==> src/rtl/prl_phy_tx_arbiter.sv <==
// PHY transmit-path arbiter. Hard Reset outranks GoodCRC, which outranks messages.
// Messages also need an idle CC line. Every transaction ends in an inter-frame gap,
// and a watchdog bounds the time spent waiting for the PHY.
module prl_phy_tx_arbiter #(
  parameter int unsigned IFG_CYCLES = 8,
  parameter int unsigned TX_TIMEOUT = 1023,
  parameter int unsigned CNT_W      = 10
) (
  input  logic       CLK,
  input  logic       reset,
  input  logic       HardReset_Req,
  input  logic       GoodCRC_Req,
  input  logic       Msg_Req,
  input  logic       CC_IDLE,
  input  logic       PHY_Tx_Done,
  output logic       PHY_Tx_Start,
  output logic [1:0] PHY_Tx_Sel,
  output logic       HardReset_Gnt,
  output logic       GoodCRC_Gnt,
  output logic       Msg_Gnt,
  output logic       Tx_Complete,
  output logic       Tx_Timeout,
  output logic       Msg_Aborted
);

  localparam int unsigned SEL_W = 2;
  localparam int unsigned GNT_W = 3;

  localparam logic [SEL_W-1:0] SEL_NONE = 2'b00;
  localparam logic [SEL_W-1:0] SEL_CRC  = 2'b01;
  localparam logic [SEL_W-1:0] SEL_MSG  = 2'b10;
  localparam logic [SEL_W-1:0] SEL_HR   = 2'b11;

  localparam logic [CNT_W-1:0] IFG_LOAD = CNT_W'(IFG_CYCLES);
  localparam logic [CNT_W-1:0] TMO_VAL  = CNT_W'(TX_TIMEOUT);
  localparam logic [CNT_W-1:0] CNT_MAX  = '1;
  localparam logic [CNT_W-1:0] CNT_ONE  = CNT_W'(1);

  typedef enum logic [4:0] {
    IDLE  = 5'b00001,
    GAP   = 5'b00010,
    START = 5'b00100,
    BUSY  = 5'b01000,
    DONE  = 5'b10000
  } state_e;

  state_e             state_q;
  logic [SEL_W-1:0]   sel_q;
  logic [GNT_W-1:0]   gnt_q;
  logic               start_q;
  logic               cmp_q;
  logic               tmo_q;
  logic               abt_q;
  logic [CNT_W-1:0]   wdog_q;
  logic [CNT_W-1:0]   gap_q;
  logic [CNT_W-1:0]   wdog_d;
  logic [CNT_W-1:0]   gap_d;
  logic [SEL_W-1:0]   req_sel;

  // Grant vector {HardReset, GoodCRC, Msg} implied by a select code.
  function automatic logic [GNT_W-1:0] gnt_dec(input logic [SEL_W-1:0] sel);
    logic [GNT_W-1:0] g;
    g = '0;
    case (sel)
      SEL_HR:  g = 3'b100;
      SEL_CRC: g = 3'b010;
      SEL_MSG: g = 3'b001;
      default: g = '0;
    endcase
    return g;
  endfunction

  // Fixed-priority winner among the currently eligible requests.
  always_comb begin
    req_sel = SEL_NONE;
    if (HardReset_Req) begin
      req_sel = SEL_HR;
    end else if (GoodCRC_Req) begin
      req_sel = SEL_CRC;
    end else if (Msg_Req && CC_IDLE) begin
      req_sel = SEL_MSG;
    end
  end

  assign wdog_d = (wdog_q == CNT_MAX) ? wdog_q : wdog_q + CNT_ONE;
  assign gap_d  = (gap_q == '0) ? gap_q : gap_q - CNT_ONE;

  always_ff @(posedge CLK) begin
    if (!reset) begin
      state_q <= IDLE;
      sel_q   <= SEL_NONE;
      gnt_q   <= '0;
      start_q <= 1'b0;
      cmp_q   <= 1'b0;
      tmo_q   <= 1'b0;
      abt_q   <= 1'b0;
      wdog_q  <= '0;
      gap_q   <= '0;
    end else begin
      start_q <= 1'b0;
      cmp_q   <= 1'b0;
      tmo_q   <= 1'b0;
      abt_q   <= 1'b0;
      case (state_q)
        IDLE: begin
          if (req_sel != SEL_NONE) begin
            state_q <= START;
            sel_q   <= req_sel;
            gnt_q   <= gnt_dec(req_sel);
            start_q <= 1'b1;
          end
        end
        START: begin
          state_q <= BUSY;
          wdog_q  <= '0;
        end
        BUSY: begin
          // A finished transfer beats both preemption and the watchdog.
          if (PHY_Tx_Done) begin
            state_q <= DONE;
            cmp_q   <= 1'b1;
          end else if ((sel_q == SEL_MSG) && HardReset_Req) begin
            state_q <= START;
            sel_q   <= SEL_HR;
            gnt_q   <= gnt_dec(SEL_HR);
            start_q <= 1'b1;
            abt_q   <= 1'b1;
          end else if (wdog_d == TMO_VAL) begin
            state_q <= DONE;
            tmo_q   <= 1'b1;
            wdog_q  <= wdog_d;
          end else begin
            wdog_q  <= wdog_d;
          end
        end
        DONE: begin
          sel_q   <= SEL_NONE;
          gnt_q   <= '0;
          gap_q   <= IFG_LOAD;
          state_q <= (IFG_CYCLES == 0) ? IDLE : GAP;
        end
        GAP: begin
          // Hard Reset skips the remainder of the gap; other requests wait for IDLE.
          if (HardReset_Req) begin
            state_q <= START;
            sel_q   <= SEL_HR;
            gnt_q   <= gnt_dec(SEL_HR);
            start_q <= 1'b1;
            gap_q   <= '0;
          end else begin
            gap_q <= gap_d;
            if (gap_d == '0) begin
              state_q <= IDLE;
            end
          end
        end
        default: begin
          state_q <= IDLE;
          sel_q   <= SEL_NONE;
          gnt_q   <= '0;
        end
      endcase
    end
  end

  assign PHY_Tx_Start  = start_q;
  assign PHY_Tx_Sel    = sel_q;
  assign HardReset_Gnt = gnt_q[2];
  assign GoodCRC_Gnt   = gnt_q[1];
  assign Msg_Gnt       = gnt_q[0];
  assign Tx_Complete   = cmp_q;
  assign Tx_Timeout    = tmo_q;
  assign Msg_Aborted   = abt_q;

endmodule

==> config.mk <==
export PLATFORM = asap7
export DESIGN_NAME = prl_phy_tx_arbiter
export DESIGN_NICKNAME = d
export VERILOG_FILES = /design/src/rtl/prl_phy_tx_arbiter.sv
export SDC_FILE = /design/constraint.sdc
export NUM_CORES = 1
export LEC_CHECK = 0
export BUFFER_PORTS_ARGS = -buffer_cell BUFx2_ASAP7_75t_R
export CAP_MARGIN = 5
export CORE_ASPECT_RATIO = 2
export CORE_MARGIN = 0.5
export CORE_UTILIZATION = 54
export CORNER = TC
export CTS_CLUSTER_DIAMETER = 20
export CTS_CLUSTER_SIZE = 28
export DETAILED_ROUTE_END_ITERATION = 10
export GPL_TIMING_DRIVEN = 0
export PLACE_DENSITY = 0.77
export SETUP_SLACK_MARGIN = 40.0
export SLEW_MARGIN = 30
export SYNTH_ARGS = -nofsm -noshare
export SYNTH_HDL_FRONTEND = slang
export SYNTH_SLANG_ARGS = --single-unit
==> constraint.sdc <==
# times in ps, capacitances in fF
create_clock -name CLK -period 298 [get_ports CLK]
set_input_delay 14.9 -clock CLK [delete_from_list [all_inputs] [get_ports CLK]]
set_output_delay 14.9 -clock CLK [all_outputs]
set_load 5 [all_outputs]
Word-level counts from Yosys, hierarchy flattened
Index checks and enable logic that the tools add are counted.
{ "totals": {"ff_bits": 34, "inputBits": 7, "output_inout_bits": 9, "wordCells": 79} }
{ "classes": {"n_addsub": 2, "eq_ne": 18, "mux": 35, "bitwise": 3, "n_reduce_logical": 12} }
{ "ops": {"columns": ["cell", "n"], "rows": [
  ["$mux W10", 5],
  ["$pmux W10 S2", 2],
  ["$mux W5", 6],
  ["$pmux W5 S5", 1],
  ["$eq A10 B10 Y1 const B", 2],
  ["$logic_not A10 Y1", 2],
  ["$mux W2", 7],
  ["$mux W3", 4],
  ["$pmux W3 S4", 1],
  ["$add A10 B1 Y10 const B", 1],
  ["$ne A2 B2 Y1 const B", 5],
  ["$sub A10 B1 Y10 const B", 1],
  ["$pmux W3 S3", 1],
  ["$pmux W2 S4", 1],
  ["$eq A2 B2 Y1 const B", 3],
  ["$mux W1", 6],
  ["$reduce_and A3 Y1", 2],
  ["$reduce_bool A2 Y1", 3],
  ["$eq A5 B1 Y1 const B", 1],
  ["$eq A5 B2 Y1 const B", 1],
  ["$eq A5 B3 Y1 const B", 1],
  ["$eq A5 B4 Y1 const B", 1],
  ["$eq A5 B5 Y1 const B", 1],
  ["$reduce_and A5 Y1", 1],
  ["other kinds (8)", 11]
]} }

Depth between registers and ports, before layout
Gate-level depths: netlist of run 1.
{ "logic_depth": {"depth_word": 8, "mapped_depth": 8, "depth_no_buf": 6} }

Least setup slack after synthesis of run 1
No wires, ideal clock.
{ "synth_timing": {"kind": "register to register", "startpoint": "register wdog_q[0]", "endpoint": "register state_q[4]", "setup_time_ps": 20.5, "t_arrival_ps": 292.4, "required_time_ps": 277.5, "slack_ps": -15.0, "path_stages_with_launch": 8, "n_path_buf": 1, "synth_period_minus_slack_ps": 313.0, "path_cell_list": "DFFHQNx1 > BUFx6f > OR4x2 > OR5x1 > AOI221x1 > AO21x2 > AND3x1 > AND4x2"} }
{ "synth_between": {"elab_chain_len": 5, "word_cells_on_any_way": 6} }
{ "synth_rtl": {"columns": ["item", "line_no", "source"], "rows": [
  ["start: declaration", "54", "logic [CNT_W-1:0] wdog_q;"],
  ["start signal: assignment", "131", "wdog_q <= wdog_d;"],
  ["start signal: assignment", "133", "wdog_q <= wdog_d;"],
  ["$add A10 B1 Y10 / $eq A10 B10 Y1 (equally long branches)", "85", "assign wdog_d = (wdog_q == CNT_MAX) ? wdog_q : wdog_q + CNT_ONE;"],
  ["$mux W10 *", "85", null],
  ["$eq A10 B10 Y1 *", "128", "end else if (wdog_d == TMO_VAL) begin"],
  ["$ne A4 B4 Y1 (no line) *", null, null],
  ["$reduce_and A3 Y1 (no line) *", null, null],
  ["end signal: assignment", "140", "state_q <= (IFG_CYCLES == 0) ? IDLE : GAP;"],
  ["end: declaration", "47", "state_e state_q;"]
]} }
Every way passes the cells marked *; elsewhere a longest branch is shown, timed or not.
A chain may end at the register's enable or synchronous reset.

Worst setup path after layout of run 1
{ "layout_timing": {"startpoint": "register wdog_q[0]", "endpoint": "register state_q[1]"} }
Same word-level chain as after synthesis.

==> results of run 1 <==
[critical path, cell delays in order (launching register included)]
cell	delay [ps]
DFFHQNx1	57
BUFx6f	22
BUFx6f	18
OR5x1	51
AO31x2	28
AND5x2	28
AO21x2	29
BUFx6f	21
NAND3x2	18
OA21x2	24
[logic make-up (layout without fill, tap and decap cells)]
kind of cell | count (synthesis) | in the layout | synth area share
AND/OR/NAND/NOR | 100 | 100 | 0.319
adder cells (fa/ha/maj) | 1 | 1 | 0.00434
buffers and inverters | 43 | 112 | 0.0824
AO/OA/AOI/OAI | 62 | 62 | 0.245
flip-flops | 34 | 34 | 0.328
XOR/XNOR | 4 | 4 | 0.0212
[per-stage QoR]
step / area (sq um) / std cells / worst slack, ps / util / power, uW
2_1_floorplan: 30.9 / 244 / -6.55 / - / 264
4_1_cts: 38.0 / 372 / -14.1 / 0.689 / 377
6_report: 40.8 / 391 / -13.4 / 0.739 / 385
3_5_place_dp: 34.2 / 336 / -20.6 / 0.620 / 282
5_1_grt: 40.8 / 391 / -17.1 / 0.739 / 396
3_3_place_gp: 34.2 / 336 / -20.8 / 0.620 / 281
[what timing repair did]
| item | in CTS | in global routing |
|---|---|---|
| setup buffers | 24 | 19 |
| gates resized for setup | 10 | 17 |
| hold buffers | 4 | 0 |
| setup endpoints to repair | 26 | 28 |
| endpoints found under the hold margin | 3 | 0 |
| pin swaps | 23 | 23 |
| gates cloned | 0 | 0 |
[routing by layer]
layer  wire length, um  global-route usage  vias up  part of all wire
M3                 331               0.215      136              0.53
M1                   -                   -     1001                 -
M5                   9              0.0285        0             0.014
M4                  50              0.0259        6             0.079
M6                   0                   0        0                 0
M7                   0                   0        -                 0
M2                 239               0.229     1362              0.38
[worst min-delay path by stage]
stage	startpoint	slack, ps	end
global placement	PHY_Tx_Done	40	Tx_Complete
CTS	GoodCRC_Req	6	gnt_q[0]
floorplan	PHY_Tx_Done	17	Tx_Complete
global route	GoodCRC_Req	3	gnt_q[0]
finish	GoodCRC_Req	7	gnt_q[0]
detailed placement	PHY_Tx_Done	40	Tx_Complete
[cells in the mapped netlist (all sizes together)]
cell / instances
AO22: 1
AOI211: 1
XOR2: 2
INV: 27
AOI221: 1
AOI22: 1
AND3: 17
AND5: 8
AO21: 12
AO32: 1
AND4: 6
XNOR2: 2
MAJ: 1
BUF: 16
OA21: 20
AO221: 1
OAI22: 4
OA211: 2
AND2: 11
AOI21: 11
OR3: 18
OR5: 3
OR2: 3
NOR2: 15
OAI21: 3
OR4: 5
NAND2: 9
NAND3: 5
AO31: 4
DFFHQN: 34
[cell type report]
type / instances / area (sq um)
multi-input combinational: 167 / 19.5
tap: 78 / 2.27
buffer: 16 / 1.55
inverter: 27 / 1.22
fill: 253 / 14.4
sequential: 34 / 9.94
clock buffer: 8 / 0.714
timing repair buffer: 61 / 5.60
[power breakdown]
part	internal [uW]	switching, uW
clock network	35.3	45.8
logic	70.2	69.2
registers	154	11.1
total	259	126
[sequential cells by signal, summed over array words and instances, names as in the netlist]
| register | count |
|---|---|
| gap_q | 10 |
| wdog_q | 10 |
| state_q | 5 |
| gnt_q | 3 |
| PHY_Tx_Sel | 2 |
| Msg_Aborted | 1 |
| PHY_Tx_Start | 1 |
| Tx_Complete | 1 |
| Tx_Timeout | 1 |
==> flow_metrics.env, run 1 <==
export IMPL_outcome="complete, but fails checks"
export IMPL_violations="setup timing"
export IMPL_die_h_um=11.6
export IMPL_setup_viol=5
export IMPL_diodes=0
export IMPL_grt_pass1_vias=2220
export IMPL_clock_skew_final_ps=4.46
export IMPL_syn_num_nets=251
export IMPL_core_sq_um=55.2
export IMPL_vias=2505
export IMPL_ff2ff_path_depth=9
export IMPL_cts_htree_levels=2
export IMPL_io_buffers=14
export IMPL_hold_viol=0
export IMPL_ys_seq_elements=34
export IMPL_tightestPinTransition_ps=67.1
export IMPL_viasPerCell=6.41
export IMPL_fin_setup_tns_ps=-34.9
export IMPL_required_ps=339
export IMPL_yosysTopAreaCellShare=0.328
export IMPL_path_max_fanout=7
export IMPL_finalWorstSetupSlack_ps=-13.4
export IMPL_final_common_cell="BUFx3"
export IMPL_peakVddDrop_uv=6380
export IMPL_cp_data_arrival_time_ps=352
export IMPL_final_cell_mix="40 x BUFx3, 32 x DFFHQNx1, 29 x BUFx2"
export IMPL_p_leak_uw=0.0451
export IMPL_clock_latency_ps=53
export IMPL_rr_startpoint="wdog_q[0]"
export IMPL_drive_gt1_frac=0.482
export IMPL_die_area_sq_um=72.9
export IMPL_fin_crit_ps=311
export IMPL_cts_root_buf="BUFx2"
export IMPL_routabilityCongestion=0.527
export IMPL_rrSetupSlack_ps=-13
export IMPL_max_slew_margin=0.790
export IMPL_slew_viol_final=0
export IMPL_clk_pin_slew_ps=33
export IMPL_yosys_area_top_type="DFFHQNx1"
export IMPL_holdWs_ps=6.85
export IMPL_hp_class="in -> reg"
export IMPL_num_rows=39
export IMPL_maxCapViolations=0
export IMPL_seq_area_frac_synth=0.328
export IMPL_gr_total_overflow=0
export IMPL_drtPass1Iterations=2
export IMPL_r2r_end="state_q[1]"
export IMPL_start_util=0.548
export IMPL_clockBufferDepth=2
export IMPL_drt_iter0_drc=57
export IMPL_tritoncts="done"
export IMPL_critPathCapture="state_q[1]"
export IMPL_crit_start="wdog_q[0]"
export IMPL_drtAntennaViolNets=0
export IMPL_rsz0062_at_grt="true"
export IMPL_grt_max_degree=11
export IMPL_finalNetCount=319
export IMPL_syn_avg_cell_area_sq_um=0.124
export IMPL_area_growth_syn_to_layout_pct=34.8
export IMPL_synth_cell_area_sq_um=30.2
export IMPL_end_kind="register"
export IMPL_netlist_instances=244
export IMPL_dp_hpwl_um=393
export IMPL_hold_depth=4
export IMPL_cellPowerDensity_nw_per_um2=9450
export IMPL_grt_use_total=0.103
export IMPL_synth_warnings=1
export IMPL_finalCritPeriodShare=1.04
export IMPL_grt_pass1_wl_um=979
export IMPL_fmax_mhz=3210
export IMPL_drc=0
export IMPL_drt_wl_total_um=630
export IMPL_synth_cell_types=34
export IMPL_wire_per_inst_um=1.61
export IMPL_clock_sinks=34
export IMPL_die_w_um=6.29
export IMPL_io_pins=16
export IMPL_cts_buffers=5
export IMPL_crit_path_start_kind="register"
export IMPL_synth_area_leaders="DFFHQNx1 33%, OA21x2 6.8%, OR3x1 5.2%"
export IMPL_crit_type="reg -> reg"
Power figures use the tool's default switching activity.
==> run 2: changes to the inputs <==
==> constraint.sdc (replaced) <==
# times in ps, capacitances in fF
create_clock -name CLK -period 298 [get_ports CLK]
set_input_delay 14.9 -clock CLK [delete_from_list [all_inputs] [get_ports CLK]]
set_output_delay 14.9 -clock CLK [all_outputs]
set_load 0.5 [all_outputs]
==> run 2 against run 1 <==
Against the previous run: the run still ends with setup timing unresolved; fmax increased by 0.25%; sequential power is essentially flat; register-to-register slack barely moved; die area is the same; final area decreased by 5.9%; worst hold slack lost 0.43 ps; worst setup slack improved by 0.76 ps; critical path type unchanged.
==> flow_metrics.env, run 2 (synthesis gave the netlist of run 1 again) <==
export IMPL_final_area_sq_um=38.3
export IMPL_seq_area_sq_um=9.93
export IMPL_cp_data_arrival_time_ps=352
export IMPL_gr_usage_m2=0.227
export IMPL_hold_viol=0
export IMPL_grt_use_total=0.0986
export IMPL_drtPass1Iterations=2
export IMPL_max_slew_margin=0.803
export IMPL_use_m4=0.0282
export IMPL_busiest_layer="M2"
export IMPL_diodes=0
export IMPL_crit_path_start_kind="register"
export IMPL_placed_cell_area_sq_um=34.3
export IMPL_fill_cells=263
export IMPL_rsz0062_at_grt="true"
export IMPL_clockBufferDepth=2
export IMPL_p_leak_uw=0.0401
export IMPL_cts_root_buf="BUFx2"
export IMPL_end_kind="register"
export IMPL_start_util=0.548
export IMPL_hp_class="in -> reg"
export IMPL_fin_crit_ps=311
export IMPL_grt_pass1_vias=2106
export IMPL_wire_per_inst_um=1.57
export IMPL_peakVddDrop_uv=4170
export IMPL_required_ps=339
export IMPL_fmax_mhz=3220
export IMPL_cts_htree_levels=2
export IMPL_clock_latency_ps=52
export IMPL_tightestPinTransition_ps=63.0
export IMPL_path_max_fanout=6
export IMPL_slew_viol_final=0
export IMPL_vias=2373
export IMPL_io_pins=16
export IMPL_drt_iter0_drc=82
export IMPL_gr_total_overflow=0
export IMPL_cts_buffers=5
export IMPL_reg_top3="gap_q (10), wdog_q (10), state_q (5)"
export IMPL_clock_skew_final_ps=4.68
export IMPL_rr_startpoint="wdog_q[0]"
export IMPL_grt_pass1_wl_um=944
export IMPL_final_cell_mix="33 x DFFHQNx1, 33 x BUFx2, 26 x INVx1"
export IMPL_num_rows=39
export IMPL_die_w_um=6.29
export IMPL_holdWs_ps=6.42
export IMPL_drive_gt1_frac=0.429
export IMPL_grt_max_degree=11
export IMPL_violations="setup timing"
export IMPL_hp_start="reset"
export IMPL_clk_pin_slew_ps=31
export IMPL_routabilityCongestion=0.513
export IMPL_crit_type="reg -> reg"
export IMPL_core_sq_um=55.2
export IMPL_dp_hpwl_um=374
export IMPL_crit_start="wdog_q[0]"
export IMPL_cellPowerDensity_nw_per_um2=9150
export IMPL_grtUsagem3=0.197
export IMPL_outcome="complete, but fails checks"
export IMPL_drc=0
export IMPL_io_buffers=14
export IMPL_finalWorstSetupSlack_ps=-12.6
export IMPL_finalCritPeriodShare=1.04
export IMPL_die_area_sq_um=72.9
export IMPL_die_h_um=11.6
export IMPL_clock_sinks=34
export IMPL_tritoncts="done"
export IMPL_drtAntennaViolNets=0
export IMPL_maxCapViolations=0
export IMPL_finalNetCount=303
export IMPL_multi_input_area_sq_um=18.9
export IMPL_viasPerCell=6.34
export IMPL_setup_viol=6
export IMPL_drt_wl_total_um=586
export IMPL_area_growth_syn_to_layout_pct=26.8
==> run 2: critical path, cell delays in order, from the launching register on <==
cell      delay, ps
DFFHQNx1         57
BUFx6f           22
BUFx3            22
OR3x1            36
NAND2x1          22
AND5x2           44
AO21x2           27
BUFx6f           20
AND3x1           24
OA21x2           22
==> run 2: report_power, final <==
group | internal (uW) | switching [uW] | total [uW]
Clock | 23.6 | 42.9 | 66.5
Combinational | 65.4 | 56.9 | 122
Sequential | 153 | 8.79 | 162
==> run 2: per-layer routing <==
metal	vias up	share of wire	routed length, um
M1	968	-	-
M2	1281	0.39	227
M3	114	0.52	307
M4	10	0.070	41
M5	0	0.017	10
M6	0	0	0
M7	-	0	0
==> run 2: path summary, 6_finish.rpt <==
path                 to  slack (ps)  cells after the start
min reg2reg    gap_q[9]          67                      1
max reg2reg  state_q[1]         -13                      9
max          state_q[1]         -13                      9
min           wdog_q[1]           6                      3
==> run 2: layout make-up <==
class / count / area share
buffer: 16 / 0.0361
sequential: 34 / 0.259
multi-input combinational: 167 / 0.494
inverter: 27 / 0.0312
timing repair buffer: 45 / 0.108
tap: 78 / 0.0593
clock buffer: 7 / 0.0133
==> run 2: repair_timing <==
item / 4_1_cts / 5_1_grt
setup endpoints to repair: 25 / 28
pin swaps: 23 / 13
setup buffers: 21 / 7
gates resized for setup: 7 / 6
hold buffers: 3 / 0
hold endpoints to repair: 2 / 0
==> run 2: per-stage QoR <==
stage / util / total power (uW) / setup slack, ps / setup TNS, ps / instances
after floorplan: - / 254 / -6.55 / -6.55 / 244
after global placement: 0.621 / 269 / -23.8 / -49.2 / 336
after detailed placement: 0.621 / 270 / -21.4 / -43.0 / 336
after CTS: 0.677 / 350 / -14.0 / -49.7 / 367
after global routing: 0.695 / 361 / -17.3 / -75.1 / 374
final: 0.695 / 351 / -12.6 / -42.3 / 374
==> run 3: changes to the inputs <==
--- a/config.mk
+++ b/config.mk
@@ -11,10 +11,10 @@
 export CORE_MARGIN = 0.5
 export CORE_UTILIZATION = 54
 export CORNER = TC
-export CTS_CLUSTER_DIAMETER = 20
 export CTS_CLUSTER_SIZE = 28
 export DETAILED_ROUTE_END_ITERATION = 10
 export GPL_TIMING_DRIVEN = 0
+export HOLD_SLACK_MARGIN = 12.0
 export PLACE_DENSITY = 0.77
 export SETUP_SLACK_MARGIN = 40.0
 export SLEW_MARGIN = 30
==> run 3 against run 2 <==
Against the previous run: the flow still finishes with violations (setup timing); via count rose by 0.67%; critical endpoint unchanged; clock skew is 0.30 ps lower; highest routed layer unchanged; non-clock buffer count grew 3.
==> flow_metrics.env, run 3 (synthesis gave the netlist of run 1 again) <==
export IMPL_outcome="complete, but fails checks"
export IMPL_violations="setup timing"
export IMPL_num_rows=39
export IMPL_drtAntennaViolNets=0
export IMPL_wire_per_inst_um=1.55
export IMPL_p_leak_uw=0.0404
export IMPL_grt_pass1_vias=2118
export IMPL_reg_top3="gap_q (10), wdog_q (10), state_q (5)"
export IMPL_path_cells="BUFx6f -> BUFx3 -> OR3x1 -> NAND2x1 -> AND5x2 -> AO21x2 -> BUFx6f -> AND3x1 -> OA21x2"
export IMPL_clock_sinks=34
export IMPL_dp_hpwl_um=374
export IMPL_final_cell_mix="36 x BUFx2, 33 x DFFHQNx1, 26 x INVx1"
export IMPL_required_ps=339
export IMPL_path_max_fanout=6
export IMPL_holdWs_ps=15.8
export IMPL_critPathBufInv=3
export IMPL_tightestPinTransition_ps=63.4
export IMPL_final_common_cell="BUFx2"
export IMPL_placed_cell_area_sq_um=34.3
export IMPL_tritoncts="done"
export IMPL_finalCritPeriodShare=1.05
export IMPL_grt_pass1_wl_um=946
export IMPL_setup_viol=7
export IMPL_slowest_stage="DFFHQNx1"
export IMPL_fin_crit_ps=312
export IMPL_drive_gt1_frac=0.435
export IMPL_grt_max_degree=11
export IMPL_clk_pin_slew_ps=30
export IMPL_diodes=0
export IMPL_cp_data_arrival_time_ps=353
export IMPL_cts_buffers=5
export IMPL_cts_htree_levels=2
export IMPL_crit_top_cell="BUFx6f"
export IMPL_slew_viol_final=0
export IMPL_clockBufferDepth=2
export IMPL_wl_m4_um=45
export IMPL_rsz0062_at_grt="true"
export IMPL_finalWorstSetupSlack_ps=-13.5
export IMPL_crit_type="reg -> reg"
export IMPL_io_buffers=14
export IMPL_viasPerCell=6.34
export IMPL_clock_latency_ps=52
export IMPL_fmax_mhz=3210
export IMPL_io_pins=16
export IMPL_die_w_um=6.29
export IMPL_design_power_total_uw=351
export IMPL_gr_total_overflow=0
export IMPL_routabilityCongestion=0.513
export IMPL_cellPowerDensity_nw_per_um2=9110
export IMPL_hold_viol=0
export IMPL_die_h_um=11.6
export IMPL_area_growth_syn_to_layout_pct=27.5
export IMPL_cts_root_buf="BUFx2"
export IMPL_die_area_sq_um=72.9
export IMPL_core_sq_um=55.2
export IMPL_wl_m3_um=305
export IMPL_drt_wl_total_um=585
export IMPL_finalNetCount=306
export IMPL_end_kind="register"
export IMPL_hp_class="in -> reg"
export IMPL_max_stage_delay_ps=57
export IMPL_crit_path_start_kind="register"
export IMPL_clock_skew_final_ps=4.39
export IMPL_drtPass1Iterations=2
export IMPL_peakVddDrop_uv=4180
export IMPL_grt_use_total=0.0987
export IMPL_final_area_sq_um=38.6
export IMPL_vias=2389
export IMPL_wl_m2_um=222
export IMPL_max_slew_margin=0.802
export IMPL_start_util=0.548
export IMPL_maxCapViolations=0
export IMPL_cp_top_family="simple AND/OR/NAND/NOR gates"
export IMPL_drt_iter0_drc=73
export IMPL_fin_setup_tns_ps=-47.3
export IMPL_drc=0
-- run 3: layout make-up --
cell class / instances / area, sq um
inverters: 27 / 1.20
fillers: 262 / 16.6
multi-input cells: 167 / 18.9
well taps: 78 / 2.27
flip-flops and latches: 34 / 9.93
clock buffers: 7 / 0.510
repair buffers: 48 / 4.34
plain buffers: 16 / 1.39
-- run 3: tightest hold or removal path: stages --
cell	delay (ps)
BUFx2	13
BUFx2	26
OAI22x1	11
AND2x2	19
-- run 3: final timing paths --
path	to	slack [ps]	start	cells past startpoint
setup / recovery	state_q[1]	-14	wdog_q[0]	9
hold / removal	gnt_q[0]	16	HardReset_Req	4
hold reg to reg	gap_q[9]	67	gap_q[9]	1
setup reg to reg	state_q[1]	-14	wdog_q[0]	9
-- run 3: per-layer routing --
layer	GRT usage	vias to the layer above	share of wire
M4	0.0287	10	0.077
M1	-	974	-
M6	0	0	0
M5	0.0285	0	0.017
M2	0.227	1276	0.38
M3	0.198	129	0.52
M7	0	-	0
-- run 3: metrics by stage --
| stage | setup slack, ps | utilization | instances |
|---|---|---|---|
| 3_5_place_dp | -21.4 | 0.621 | 336 |
| 3_3_place_gp | -23.8 | 0.621 | 336 |
| 2_1_floorplan | -6.55 | - | 244 |
| 6_report | -13.5 | 0.699 | 377 |
| 5_1_grt | -17.3 | 0.699 | 377 |
| 4_1_cts | -14.0 | 0.681 | 370 |
-- run 3: where the power goes --
group          total (uW)  internal [uW]  leakage, uW  switching, uW
Sequential            162            153      0.00753           8.79
Combinational         123           65.8       0.0324           56.9
Clock                66.4           23.6     0.000477           42.7
Total                 351            243       0.0404            108
-- run 3: repair_timing --
| action | CTS | global route |
|---|---|---|
| endpoints found under the setup margin | 25 | 28 |
| setup buffers | 21 | 7 |
| pin swaps | 23 | 13 |
| hold buffers | 6 | 0 |
| hold endpoints to repair | 12 | 0 |
| resized for setup | 7 | 6 |
